[src/rtl/usb_fifo_pkg.sv]
// Shared types, default parameters and helpers for the packet FIFO.
package usb_fifo_pkg;

    localparam int DEF_DATA_W    = 8;
    localparam int DEF_DEPTH     = 64;
    localparam int DEF_AF_MARGIN = 4;
    localparam int DEF_AE_THRESH = 1;

    typedef struct packed {
        logic empty;
        logic full;
        logic almost_full;
        logic almost_empty;
        logic overflow;
        logic underflow;
    } fifo_status_t;

    // Index width for a power-of-two depth; pointers carry one extra wrap bit.
    function automatic int ptr_width(input int depth);
        return $clog2(depth);
    endfunction

endpackage

[src/rtl/fifo_mem.sv]
// Register-array storage: one synchronous write port, one combinational read port.
module fifo_mem #(
    parameter int DATA_W = 8,
    parameter int DEPTH  = 64
) (
    input  logic                     clk,
    input  logic                     we_i,
    input  logic [$clog2(DEPTH)-1:0] waddr_i,
    input  logic [DATA_W-1:0]        wdata_i,
    input  logic [$clog2(DEPTH)-1:0] raddr_i,
    output logic [DATA_W-1:0]        rdata_o
);

    logic [DATA_W-1:0] mem_q [DEPTH];

    // Storage write; contents deliberately not reset.
    always_ff @(posedge clk) begin
        if (we_i) begin
            mem_q[waddr_i] <= wdata_i;
        end
    end

    assign rdata_o = mem_q[raddr_i];

endmodule

[src/rtl/flex_pkt_fifo.sv]
// Synchronous FIFO with speculative staging: words become visible to the reader only on commit.
module flex_pkt_fifo
    import usb_fifo_pkg::*;
#(
    parameter int DATA_W    = DEF_DATA_W,
    parameter int DEPTH     = DEF_DEPTH,
    parameter int AF_MARGIN = DEF_AF_MARGIN,
    parameter int AE_THRESH = DEF_AE_THRESH
) (
    input  logic                      clk,
    input  logic                      n_rst,
    input  logic                      clear,
    input  logic                      w_enable,
    input  logic [DATA_W-1:0]         w_data,
    input  logic                      commit,
    input  logic                      discard,
    input  logic                      r_enable,
    output logic [DATA_W-1:0]         r_data,
    output logic                      empty,
    output logic                      full,
    output logic                      almost_full,
    output logic                      almost_empty,
    output logic [ptr_width(DEPTH):0] count,
    output logic                      overflow,
    output logic                      underflow
);

    localparam int PTR_W = ptr_width(DEPTH);
    localparam logic [PTR_W:0] DEPTH_P  = (PTR_W+1)'(DEPTH);
    localparam logic [PTR_W:0] AF_LVL_P = (PTR_W+1)'(DEPTH - AF_MARGIN);
    localparam logic [PTR_W:0] AE_LVL_P = (PTR_W+1)'(AE_THRESH);
    localparam logic [PTR_W:0] ZERO_P   = {(PTR_W+1){1'b0}};

    logic [PTR_W:0]    wr_q, wr_d, cm_q, cm_d, rd_q, rd_d;
    logic [PTR_W:0]    total_s, count_s, wr_inc_s, rd_inc_s;
    logic              ovf_q, ovf_d, unf_q, unf_d;
    logic              wr_acc_s, rd_acc_s, mem_we_s;
    logic [DATA_W-1:0] mem_rdata_s;
    fifo_status_t      status_s;

    // Modulo-2*DEPTH differences; the wrap bit separates full from empty.
    assign total_s  = wr_q - rd_q;
    assign count_s  = cm_q - rd_q;
    assign wr_inc_s = {{PTR_W{1'b0}}, wr_acc_s};
    assign rd_inc_s = {{PTR_W{1'b0}}, rd_acc_s};

    // Next-state for pointers and sticky errors: clear > discard > commit.
    always_comb begin
        wr_d     = wr_q;
        cm_d     = cm_q;
        rd_d     = rd_q;
        ovf_d    = ovf_q;
        unf_d    = unf_q;
        mem_we_s = 1'b0;
        wr_acc_s = w_enable && (total_s != DEPTH_P);
        rd_acc_s = r_enable && (count_s != ZERO_P);
        if (clear) begin
            wr_d  = ZERO_P;
            cm_d  = ZERO_P;
            rd_d  = ZERO_P;
            ovf_d = 1'b0;
            unf_d = 1'b0;
        end else begin
            rd_d  = rd_q + rd_inc_s;
            unf_d = unf_q | (r_enable & ~rd_acc_s);
            if (discard) begin
                // A same-cycle write belongs to the dropped packet, so it is not an overflow.
                wr_d = cm_q;
            end else begin
                mem_we_s = wr_acc_s;
                wr_d     = wr_q + wr_inc_s;
                ovf_d    = ovf_q | (w_enable & ~wr_acc_s);
                if (commit) begin
                    cm_d = wr_q + wr_inc_s;
                end else begin
                    cm_d = cm_q;
                end
            end
        end
    end

    // Pointer registers.
    always_ff @(posedge clk or negedge n_rst) begin
        if (!n_rst) begin
            wr_q <= ZERO_P;
            cm_q <= ZERO_P;
            rd_q <= ZERO_P;
        end else begin
            wr_q <= wr_d;
            cm_q <= cm_d;
            rd_q <= rd_d;
        end
    end

    // Sticky error flag registers.
    always_ff @(posedge clk or negedge n_rst) begin
        if (!n_rst) begin
            ovf_q <= 1'b0;
            unf_q <= 1'b0;
        end else begin
            ovf_q <= ovf_d;
            unf_q <= unf_d;
        end
    end

    fifo_mem #(
        .DATA_W (DATA_W),
        .DEPTH  (DEPTH)
    ) u_mem (
        .clk     (clk),
        .we_i    (mem_we_s),
        .waddr_i (wr_q[PTR_W-1:0]),
        .wdata_i (w_data),
        .raddr_i (rd_q[PTR_W-1:0]),
        .rdata_o (mem_rdata_s)
    );

    // Status decode from registered pointers only.
    always_comb begin
        status_s.empty        = (count_s == ZERO_P);
        status_s.full         = (total_s == DEPTH_P);
        status_s.almost_full  = (total_s >= AF_LVL_P);
        status_s.almost_empty = (count_s <= AE_LVL_P);
        status_s.overflow     = ovf_q;
        status_s.underflow    = unf_q;
    end

    assign empty        = status_s.empty;
    assign full         = status_s.full;
    assign almost_full  = status_s.almost_full;
    assign almost_empty = status_s.almost_empty;
    assign overflow     = status_s.overflow;
    assign underflow    = status_s.underflow;
    assign count        = count_s;
    assign r_data       = status_s.empty ? {DATA_W{1'b0}} : mem_rdata_s;

endmodule

[config.mk]
export PLATFORM = asap7
export DESIGN_NAME = flex_pkt_fifo
export DESIGN_NICKNAME = d
export VERILOG_FILES = /design/src/rtl/usb_fifo_pkg.sv /design/src/rtl/fifo_mem.sv /design/src/rtl/flex_pkt_fifo.sv
export SDC_FILE = /design/constraint.sdc
export NUM_CORES = 1
export LEC_CHECK = 0
export BUFFER_PORTS_ARGS = -buffer_cell BUFx4_ASAP7_75t_R
export CORE_ASPECT_RATIO = 0.7
export CORE_MARGIN = 0.5
export CORE_UTILIZATION = 30
export CORNER = BC
export DETAILED_ROUTE_END_ITERATION = 12
export PLACE_DENSITY = 0.44
export SYNTH_ARGS = -nofsm -noshare
export SYNTH_HDL_FRONTEND = slang
export SYNTH_SLANG_ARGS = --single-unit
[constraint.sdc]
# times in ps, capacitances in fF
create_clock -name clk -period 635 [get_ports clk]
set_input_delay 63.5 -clock clk [delete_from_list [all_inputs] [get_ports clk]]
set_output_delay 63.5 -clock clk [all_outputs]
set_load 2 [all_outputs]
[asap7_excerpts/config.mk]
# From asap7/config.mk (excerpt)
# A value set with ?= is a default, which the design's own settings replace.
export DONT_USE_CELLS          = *x1p*_ASAP7* *xp*_ASAP7*
export DONT_USE_CELLS          += SDF* ICG*
export IO_PLACER_H             ?= M4
export IO_PLACER_V             ?= M5
export MIN_ROUTING_LAYER       ?= M2
export MIN_CLK_ROUTING_LAYER   ?= M4
export MAX_ROUTING_LAYER       ?= M7
[asap7_excerpts/tech.lef]
# From asap7/lef/asap7_tech_1x_201209.lef (excerpt)
LAYER M2
  TYPE ROUTING ;
  DIRECTION HORIZONTAL ;
  WIDTH 0.018 ;
  PITCH 0.045 0.036 ;
END M2
LAYER M3
  TYPE ROUTING ;
  DIRECTION VERTICAL ;
  PITCH 0.036 ;
  WIDTH 0.018 ;
END M3
LAYER M4
  TYPE ROUTING ;
  DIRECTION HORIZONTAL ;
  PITCH 0.048 ;
  WIDTH 0.024 ;
END M4
LAYER M5
  TYPE ROUTING ;
  DIRECTION VERTICAL ;
  PITCH 0.048 ;
  WIDTH 0.024 ;
END M5
LAYER M6
  TYPE ROUTING ;
  DIRECTION HORIZONTAL ;
  PITCH 0.064 ;
  WIDTH 0.032 ;
END M6
LAYER M7
  TYPE ROUTING ;
  DIRECTION VERTICAL ;
  PITCH 0.064 ;
  WIDTH 0.032 ;
  TYPE ROUTING ;
  DIRECTION VERTICAL ;
END M7
# From asap7/lef/asap7sc7p5t_28_R_1x_220121a.lef (excerpt)
SITE asap7sc7p5t
  CLASS CORE ;
  SIZE 0.054 BY 0.270 ;
END asap7sc7p5t
[asap7_excerpts/setRC.tcl]
# From asap7/setRC.tcl (excerpt)
# Resistance in kohm and capacitance in fF, per um of wire. Final timing uses extracted values instead.
set_layer_rc -layer M2 -resistance 4.62311E-02 -capacitance 1.84542E-01
set_layer_rc -layer M3 -resistance 3.63251E-02 -capacitance 1.53955E-01
set_layer_rc -layer M4 -resistance 2.03083E-02 -capacitance 1.89434E-01
set_layer_rc -layer M5 -resistance 1.93005E-02 -capacitance 1.71593E-01
set_layer_rc -layer M6 -resistance 1.18619E-02 -capacitance 1.76146E-01
set_layer_rc -layer M7 -resistance 1.25311E-02 -capacitance 1.47030E-01
set_wire_rc -signal -resistance 3.23151E-02 -capacitance 1.73323E-01
set_wire_rc -clock -resistance 5.13971E-02 -capacitance 1.44549E-01
[asap7_excerpts/cells.lib]
/* Excerpt of the cell library that the flow read, with its values unchanged. It holds, for a
   selection of cell families, the type with the most instances after synthesis. It also covers part
   of the worst setup path after layout. Some of that path's arcs have their delay table, in full.
   Units and nominal conditions, the same in each file, are given once. Other cells, attributes and
   tables are omitted. */
/* asap7/lib/NLDM/asap7sc7p5t_INVBUF_RVT_FF_nldm_220122.lib.gz */
library (asap7sc7p5t_INVBUF_RVT_FF_nldm_211120) {
  delay_model : table_lookup;
  capacitive_load_unit (1,ff);
  leakage_power_unit : "1pW";
  time_unit : "1ps";
  voltage_unit : "1V";
  input_threshold_pct_fall : 50;
  input_threshold_pct_rise : 50;
  nom_temperature : 0;
  nom_voltage : 0.77;
  output_threshold_pct_fall : 50;
  output_threshold_pct_rise : 50;
  slew_lower_threshold_pct_fall : 10;
  slew_lower_threshold_pct_rise : 10;
  slew_upper_threshold_pct_fall : 90;
  slew_upper_threshold_pct_rise : 90;
  operating_conditions (PVT_0P77V_0C) {
    process : 1;
    temperature : 0;
    voltage : 0.77;
  }
  lu_table_template (delay_template_7x7_x1) {
    variable_1 : input_net_transition;
    variable_2 : total_output_net_capacitance;
  }
  cell (BUFx2_ASAP7_75t_R) {
    area : 0.0729;
    leakage_power () {
      value : 86.9786;
    }
    pin (Y) {
      direction : output;
      function : "A";
    }
    pin (A) {
      direction : input;
      capacitance : 0.577042;
    }
  }
  cell (BUFx4_ASAP7_75t_R) {
    area : 0.10206;
    pin (Y) {
      direction : output;
      function : "A";
      timing () {
        related_pin : "A";
        timing_sense : positive_unate;
        timing_type : combinational;
        cell_fall (delay_template_7x7_x1) {
          index_1 ("5, 10, 20, 40, 80, 160, 320");
          index_2 ("2.88, 5.76, 11.52, 23.04, 46.08, 92.16, 184.32");
          values ( \
            "18.9473, 21.5124, 25.7711, 33.1743, 46.9534, 73.9535, 127.789", \
            "20.4529, 23.065, 27.3391, 34.754, 48.5328, 75.5265, 129.343", \
            "23.9217, 26.5185, 30.7907, 38.1769, 51.9492, 78.9506, 132.736", \
            "30.1347, 32.7855, 37.0947, 44.4477, 58.1987, 85.1778, 138.958", \
            "38.9961, 41.8456, 46.309, 53.9355, 67.826, 94.7909, 148.461", \
            "51.3636, 54.4924, 59.4302, 67.4496, 81.4959, 108.576, 162.229", \
            "68.7158, 72.2414, 77.7109, 86.2596, 100.606, 127.462, 180.908" \
          );
        }
      }
    }
    pin (A) {
      direction : input;
      capacitance : 0.581966;
    }
  }
  cell (INVx1_ASAP7_75t_R) {
    area : 0.04374;
    leakage_power () {
      value : 32.6162;
    }
    pin (Y) {
      direction : output;
      function : "!A";
    }
    pin (A) {
      direction : input;
      capacitance : 0.683716;
    }
  }
}
/* asap7/lib/NLDM/asap7sc7p5t_OA_RVT_FF_nldm_211120.lib.gz */
library (asap7sc7p5t_OA_RVT_FF_nldm_211120) {
  lu_table_template (delay_template_7x7_x1) {
    variable_1 : input_net_transition;
    variable_2 : total_output_net_capacitance;
  }
  cell (OA211x2_ASAP7_75t_R) {
    area : 0.11664;
    pin (Y) {
      direction : output;
      function : "(A1 * B * C) + (A2 * B * C)";
      timing () {
        related_pin : "A2";
        timing_sense : positive_unate;
        timing_type : combinational;
        cell_fall (delay_template_7x7_x1) {
          index_1 ("5, 10, 20, 40, 80, 160, 320");
          index_2 ("1.44, 2.88, 5.76, 11.52, 23.04, 46.08, 92.16");
          values ( \
            "22.2619, 25.0591, 29.6048, 37.3094, 51.3001, 78.3218, 131.979", \
            "23.5575, 26.3436, 30.8953, 38.6125, 52.609, 79.6357, 133.335", \
            "26.6167, 29.4031, 33.9049, 41.622, 55.6125, 82.6471, 136.315", \
            "32.2548, 35.0184, 39.5436, 47.3294, 61.2242, 88.2751, 141.917", \
            "40.6716, 43.6046, 48.3554, 56.2732, 70.4795, 97.5142, 151.143", \
            "52.8442, 56.0481, 61.1071, 69.2472, 83.2346, 110.642, 164.012", \
            "70.808, 74.3536, 79.8881, 88.4913, 102.952, 129.892, 183.625" \
          );
        }
      }
    }
    pin (A1) {
      direction : input;
      capacitance : 0.541166;
    }
    pin (A2) {
      direction : input;
      capacitance : 0.570419;
    }
    pin (B) {
      direction : input;
      capacitance : 0.437017;
    }
    pin (C) {
      direction : input;
      capacitance : 0.447261;
    }
  }
  cell (OA21x2_ASAP7_75t_R) {
    area : 0.10206;
    leakage_power () {
      value : 118.393;
    }
    pin (Y) {
      direction : output;
      function : "(A1 * B) + (A2 * B)";
    }
    pin (A1) {
      direction : input;
      capacitance : 0.618357;
    }
    pin (A2) {
      direction : input;
      capacitance : 0.64849;
    }
    pin (B) {
      direction : input;
      capacitance : 0.636321;
    }
  }
}
/* asap7/lib/NLDM/asap7sc7p5t_SIMPLE_RVT_FF_nldm_211120.lib.gz */
library (asap7sc7p5t_SIMPLE_RVT_FF_nldm_250407) {
  cell (NAND2x1_ASAP7_75t_R) {
    area : 0.08748;
    cell_leakage_power : 73.0228;
    leakage_power () {
      value : 73.0228;
    }
    pin (Y) {
      direction : output;
      function : "(!A) + (!B)";
    }
    pin (A) {
      direction : input;
      capacitance : 1.07898;
    }
    pin (B) {
      direction : input;
      capacitance : 1.08055;
    }
  }
}
/* asap7/lib/NLDM/asap7sc7p5t_SEQ_RVT_FF_nldm_220123.lib */
library (asap7sc7p5t_SEQ_RVT_FF_nldm_220123) {
  lu_table_template (delay_template_7x7) {
    variable_1 : input_net_transition;
    variable_2 : total_output_net_capacitance;
  }
  cell (DFFASRHQNx1_ASAP7_75t_R) {
    area : 0.37908;
    pin (QN) {
      direction : output;
      function : "IQN";
      timing () {
        related_pin : "CLK";
        timing_sense : non_unate;
        timing_type : rising_edge;
        cell_fall (delay_template_7x7) {
          index_1 ("5, 10, 20, 40, 80, 160, 320");
          index_2 ("0.72, 1.44, 2.88, 5.76, 11.52, 23.04, 46.08");
          values ( \
            "36.5224, 40.4407, 46.7566, 56.3899, 71.9257, 99.6584, 153.253", \
            "38.0546, 41.9779, 48.2945, 57.9249, 73.4601, 101.169, 154.744", \
            "40.8568, 44.7739, 51.0991, 60.73, 76.2625, 103.966, 157.508", \
            "45.0069, 48.9207, 55.2367, 64.8754, 80.4174, 108.155, 161.747", \
            "50.5199, 54.4289, 60.7485, 70.3828, 85.9414, 113.695, 167.257", \
            "57.7569, 61.6462, 67.9493, 77.5765, 93.1119, 120.851, 174.49", \
            "66.8251, 70.6945, 76.9778, 86.5942, 102.135, 129.85, 183.41" \
          );
        }
      }
    }
    pin (CLK) {
      direction : input;
      capacitance : 0.503152;
    }
    pin (D) {
      direction : input;
      capacitance : 0.623429;
    }
    pin (RESETN) {
      direction : input;
      capacitance : 0.802909;
    }
    pin (SETN) {
      direction : input;
      capacitance : 1.16446;
    }
    ff (IQN,IQNN) {
      clear : "!SETN";
      clocked_on : "CLK";
      next_state : "!D";
      preset : "!RESETN";
    }
  }
  cell (DFFHQNx1_ASAP7_75t_R) {
    area : 0.2916;
    leakage_power () {
      value : 150.698;
    }
    pin (QN) {
      direction : output;
      function : "IQN";
    }
    pin (CLK) {
      direction : input;
      capacitance : 0.52201;
    }
    pin (D) {
      direction : input;
      capacitance : 0.62135;
    }
    ff (IQN,IQNN) {
      clocked_on : "CLK";
      next_state : "!D";
    }
  }
}
== The excerpt's cells in the synthesized netlist ==
Cells by type
  NAND2x1: count 639, area 55.900 µm²
  DFFHQNx1: count 512, area 149.299 µm²
  OA21x2: count 491, area 50.111 µm²
  INVx1: count 212, area 9.273 µm²
  OA211x2: count 208, area 24.261 µm²
  BUFx2: count 202, area 14.726 µm²
  DFFASRHQNx1: count 23, area 8.719 µm²
  other types (40): count 805, area 79.213 µm²
  all cells: count 3092, area 391.502 µm²

== Cell delays on the worst setup path of the routed design ==
With extracted wires. A load is pins plus wire; the timer also models wire resistance, so a delay can differ from the table's value at that load.
Launch
  kind: register to output
  clock arrival at the launching flip-flop: 70.4 ps
Arcs
  DFFASRHQNx1: timing arc CLK->QN, edge in and out rise->fall, wire delay to the input 0.0 ps, input slew 13.9 ps, fanout 2, load capacitance 3.01 fF, cell delay 49.7 ps, output arrival 120.1 ps
  BUFx6f: timing arc A->Y, edge in and out fall->fall, wire delay to the input 0.3 ps, input slew 28.0 ps, fanout 42, load capacitance 50.17 fF, cell delay 30.9 ps, output arrival 151.3 ps
  BUFx6f: timing arc A->Y, edge in and out fall->fall, wire delay to the input 14.0 ps, input slew 66.8 ps, fanout 82, load capacitance 81.75 fF, cell delay 30.4 ps, output arrival 195.6 ps
  OA211x2: timing arc A2->Y, edge in and out fall->fall, wire delay to the input 85.9 ps, input slew 270.4 ps, fanout 1, load capacitance 1.22 fF, cell delay 64.7 ps, output arrival 346.3 ps
  OR3x1: timing arc B->Y, edge in and out fall->fall, wire delay to the input 0.2 ps, input slew 16.2 ps, fanout 1, load capacitance 0.83 fF, cell delay 22.0 ps, output arrival 368.4 ps
  AND3x1: timing arc C->Y, edge in and out fall->fall, wire delay to the input 0.1 ps, input slew 11.2 ps, fanout 1, load capacitance 3.71 fF, cell delay 20.2 ps, output arrival 388.8 ps
  OR3x1: timing arc C->Y, edge in and out fall->fall, wire delay to the input 1.6 ps, input slew 24.8 ps, fanout 1, load capacitance 0.78 fF, cell delay 23.2 ps, output arrival 413.5 ps
  AO22x1: timing arc B1->Y, edge in and out fall->fall, wire delay to the input 0.1 ps, input slew 9.9 ps, fanout 1, load capacitance 0.66 fF, cell delay 19.1 ps, output arrival 432.6 ps
  AND2x2: timing arc B->Y, edge in and out fall->fall, wire delay to the input 0.0 ps, input slew 7.7 ps, fanout 1, load capacitance 1.90 fF, cell delay 15.4 ps, output arrival 448.0 ps
  BUFx4: timing arc A->Y, edge in and out fall->fall, wire delay to the input 0.6 ps, input slew 9.9 ps, fanout 1, load capacitance 2.97 fF, cell delay 20.3 ps, output arrival 468.9 ps
End of the path
  data arrival time: 469.5 ps
  required time: 571.5 ps
  slack: 102.0 ps

==> impl_results.md <==
- Number of instances in the synthesized netlist: 3092
- Average via count per standard cell: 8.348
- F_max: 1.876 GHz
- Post_cts resized: 0
- Placement row count: 111
- Yosys synthesis warning count: 1
- Period Utilization, post-route: 0.8394
- Worst hold slack across all endpoints: 9.553 ps
- Share of synthesized cell area in full adder, half adder and majority cells: 0.002532
- Detailed-route DRC error count: 0
- Compound-gate portion of the synthesized area: 0.2583
- Total wire length after detailed routing: 10260 um
- Ys async rst share: 0.04299
- Crit path cell chain: BUFx6f, BUFx6f, OA211x2, OR3x1, AND3x1, OR3x1, AO22x1, AND2x2, BUFx4
- Maximum level of the CTS H-tree: 1
- Via count of the first global-routing pass: 22780
- Final hold violations: 0
- CTS Root Buffer Type: BUFx16f
- Simple-Gate Fraction of Synth Area: 0.2374
- Syn Area/Cell: 0.1266 um^2
- Setup-violating endpoint count in the final report: 0
- Mapped cell area: 391.5 um^2
- Gr usage total: 0.08661
- Worst-margin pin slew: 279.7 ps
- Total iterations of the first detailed-routing run: 4
- Detailed-route via count: 26660
- Area occupied by multi-input gates: 198.7 um^2
- Number of buffers created by CTS: 28
- Average wire per cell in the routed design: 3.213 um
- Run status: finished, final reports clean
- Worst hold path class: in -> async
- Count of buffers from port buffering: 35
- Die ar.: 1379 um^2
- Worst Setup Slack post-DPL: 175.3 ps
- Initial Utilization: 0.3031
- Unrepaired setup endpoints after global routing: false
- Proportion of synthesized chip area in sequential cells: 0.4036
- Flops & latches, synth: 535
- Number of slew-limit violations in the final report: 0
- Weighted congestion at the end of routability-driven global placement: 0.5668
- Core Region: 1291 um^2
- Area Overhead vs Synth: 1.992%
- Number of instances in the placed design: 3141
- TritonCTS Sinks: 535
- Power density of the placed cells: 7755 nW/um^2
- Path length in cells of the critical path: 9
- CTS tree: done
- NumNets Final: 2911
- Slew margin rel.: 0.1261
- Count of hold-fix buffers inserted at cts: 1
- Critical Path Max Stage Delay: 65 ps
- Y dimension of the die: 31.22 um
- Detail Route Antenna Nets: 0
- Maximum number of pins on one net before global-route repair: 115
- Number of standard cells in the layout, taps in and fillers out: 3194
- Critical path type: reg -> out
- Max capacitance violation total: 0
- Post-synthesis share of cell area spent on xor and xnor gates: 0.009422
- Slowest cell on crit path: OA211x2
- First-pass GRT wire length: 14630 um
- Storage element area: 158.0 um^2
- Antenna fix cells: 0
- I/O pin count: 36
- Worst reg-to-reg path cell count: 10
- Worst EP required: 572 ps
- Worst setup EP type: output port
- Overflow after GRT: 0
- Final setup skew: 8.675 ps
- Maximum vdd ir drop: 0.003338 V
- Clk pin slew, worst setup/hold paths: 15 ps
- Die Wd: 44.18 um
- Critical-path maximum fanout: 82
- Smallest setup slack after layout: 102.0 ps
- Maximum count of clock buffers along a single path: 3
- Worst skew pair latency: 72 ps
- Combinational family with the most area after synthesis: compound AO/OA/AOI/OAI gates
- Worst path buffer plus inverter count: 3
- Fillcell total: 5694
- Kind of cell adding the most delay to the critical path: compound AO/OA/AOI/OAI gates
- Most common cell after layout, fill and taps aside: NAND2x1
- Most used flip-flop cell after synthesis: DFFHQNx1
- Most frequent cells in the layout: NAND2x1 (639), DFFHQNx1 (512), OA21x2 (491)
- Setup_tns: 0 ps
- LEAKAGE: 276.8 nW
- Final Critical Period: 533.1 ps
- # Post-CTS Setup Buffers: 0
- Yosys cell types: 47
- Category of the worst setup path launch point: register
- CP arrival: 470 ps
- Share of cells above drive strength 1: 0.3347
- Hpwl dp: 6162 um
- Initial drt markers: 556
[worst register-to-register path: cells and delay by family (launching register included)]
family                   cells  stage delay, ps
AND/OR/NAND/NOR              4             244
adder cells (fa/ha/maj)      1              29
flip-flops                   1              49
AO/OA/AOI/OAI                2              37
XOR/XNOR                     1              28
buffers and inverters        2              72
[worst paths after layout]
kind | start | endpoint | slack (ps)
worst max-delay path | rd_q[1]$_DFF_PN0_ | r_data[5] | 102
worst min-delay path | n_rst | underflow$_DFF_PN0_ | 10
min in group clk | w_enable | overflow$_DFFE_PN0P_ | 22
worst min register to register | u_mem.mem_q[40][3]$_DFFE_PP_ | u_mem.mem_q[40][3]$_DFFE_PP_ | 45
max in group asynchronous | n_rst | wr_q[2]$_DFF_PN0_ | 605
worst max register to register | rd_q[2]$_DFF_PN0_ | u_mem.mem_q[51][5]$_DFFE_PP_ | 165
[flip-flops by register name, summed over array words and instances (netlist names)]
register / flops
rd_q: 7
u_mem.mem_q: 512
overflow: 1
underflow: 1
cm_q: 7
wr_q: 7
[through the flow]
stage | cell area, um^2 | util | power [W]
after floorplan | 392.5 | - | 0.001771
after global placement | 381.3 | 0.2952 | 0.001853
after detailed placement | 381.3 | 0.2952 | 0.001852
after CTS | 399.0 | 0.3089 | 0.003114
after global routing | 399.3 | 0.3092 | 0.003171
final | 399.3 | 0.3092 | 0.003096
[final cells by class]
type	count	share of cell area
tie	23	0.002519
clock inverter	6	0.002008
clock buffer	45	0.04221
tap	278	0.02030
multi-input combinational	2034	0.4977
inverter	215	0.02381
timing repair buffer	58	0.01570
sequential	535	0.3957
[synthesized netlist by cell type, types with 2 or more instances]
cell type | n | area (um^2)
INVx1 | 212 | 9.273
BUFx2 | 202 | 14.73
OA33x2 | 4 | 0.5832
AND5x1 | 3 | 0.3499
INVx3 | 2 | 0.1458
BUFx6f | 16 | 2.333
OAI21x1 | 38 | 4.432
NOR2x2 | 6 | 0.8748
MAJx2 | 6 | 0.7873
OR4x1 | 43 | 4.389
AO32x1 | 10 | 1.166
AOI21x1 | 9 | 1.050
OR3x1 | 112 | 9.798
BUFx4f | 7 | 0.8165
NOR3x1 | 4 | 0.6415
AO22x1 | 5 | 0.6561
NAND2x1 | 639 | 55.90
OR5x1 | 7 | 0.8165
NOR2x1 | 76 | 6.648
OA21x2 | 491 | 50.11
AND3x1 | 34 | 2.974
AO33x2 | 3 | 0.4374
OR2x2 | 19 | 1.662
AO21x1 | 177 | 15.48
AO31x2 | 2 | 0.4666
AO221x1 | 10 | 1.458
BUFx3 | 81 | 7.086
DFFASRHQNx1 | 23 | 8.719
XOR2x2 | 6 | 0.9623
XNOR2x2 | 17 | 2.726
AND2x2 | 94 | 8.223
OA211x2 | 208 | 24.26
DFFHQNx1 | 512 | 149.3
[per-layer routing]
metal,routed length (um),track usage
M2,5106,0.2452
M4,682,0.01718
M5,107,0.007352
M6,1,0
M3,4365,0.1539
M7,0,0
[logic make-up (layout without fill, tap and decap cells)]
family,count (synthesis),count (layout)
XOR/XNOR,23,23
other,1,23
AO/OA/AOI/OAI,963,963
AND/OR/NAND/NOR,1041,1041
buffers and inverters,522,324
flip-flops,535,535
adder cells (fa/ha/maj),7,7
[where the power goes]
group | internal (W) | leakage [nW] | switching (W)
Clock | 0.000805 | 17.8 | 0.000484
Combinational | 0.000240 | 192 | 0.000242
Sequential | 0.00129 | 67.3 | 0.0000314
Total | 0.00234 | 277 | 0.000757
(Power assumes the default switching activity.)
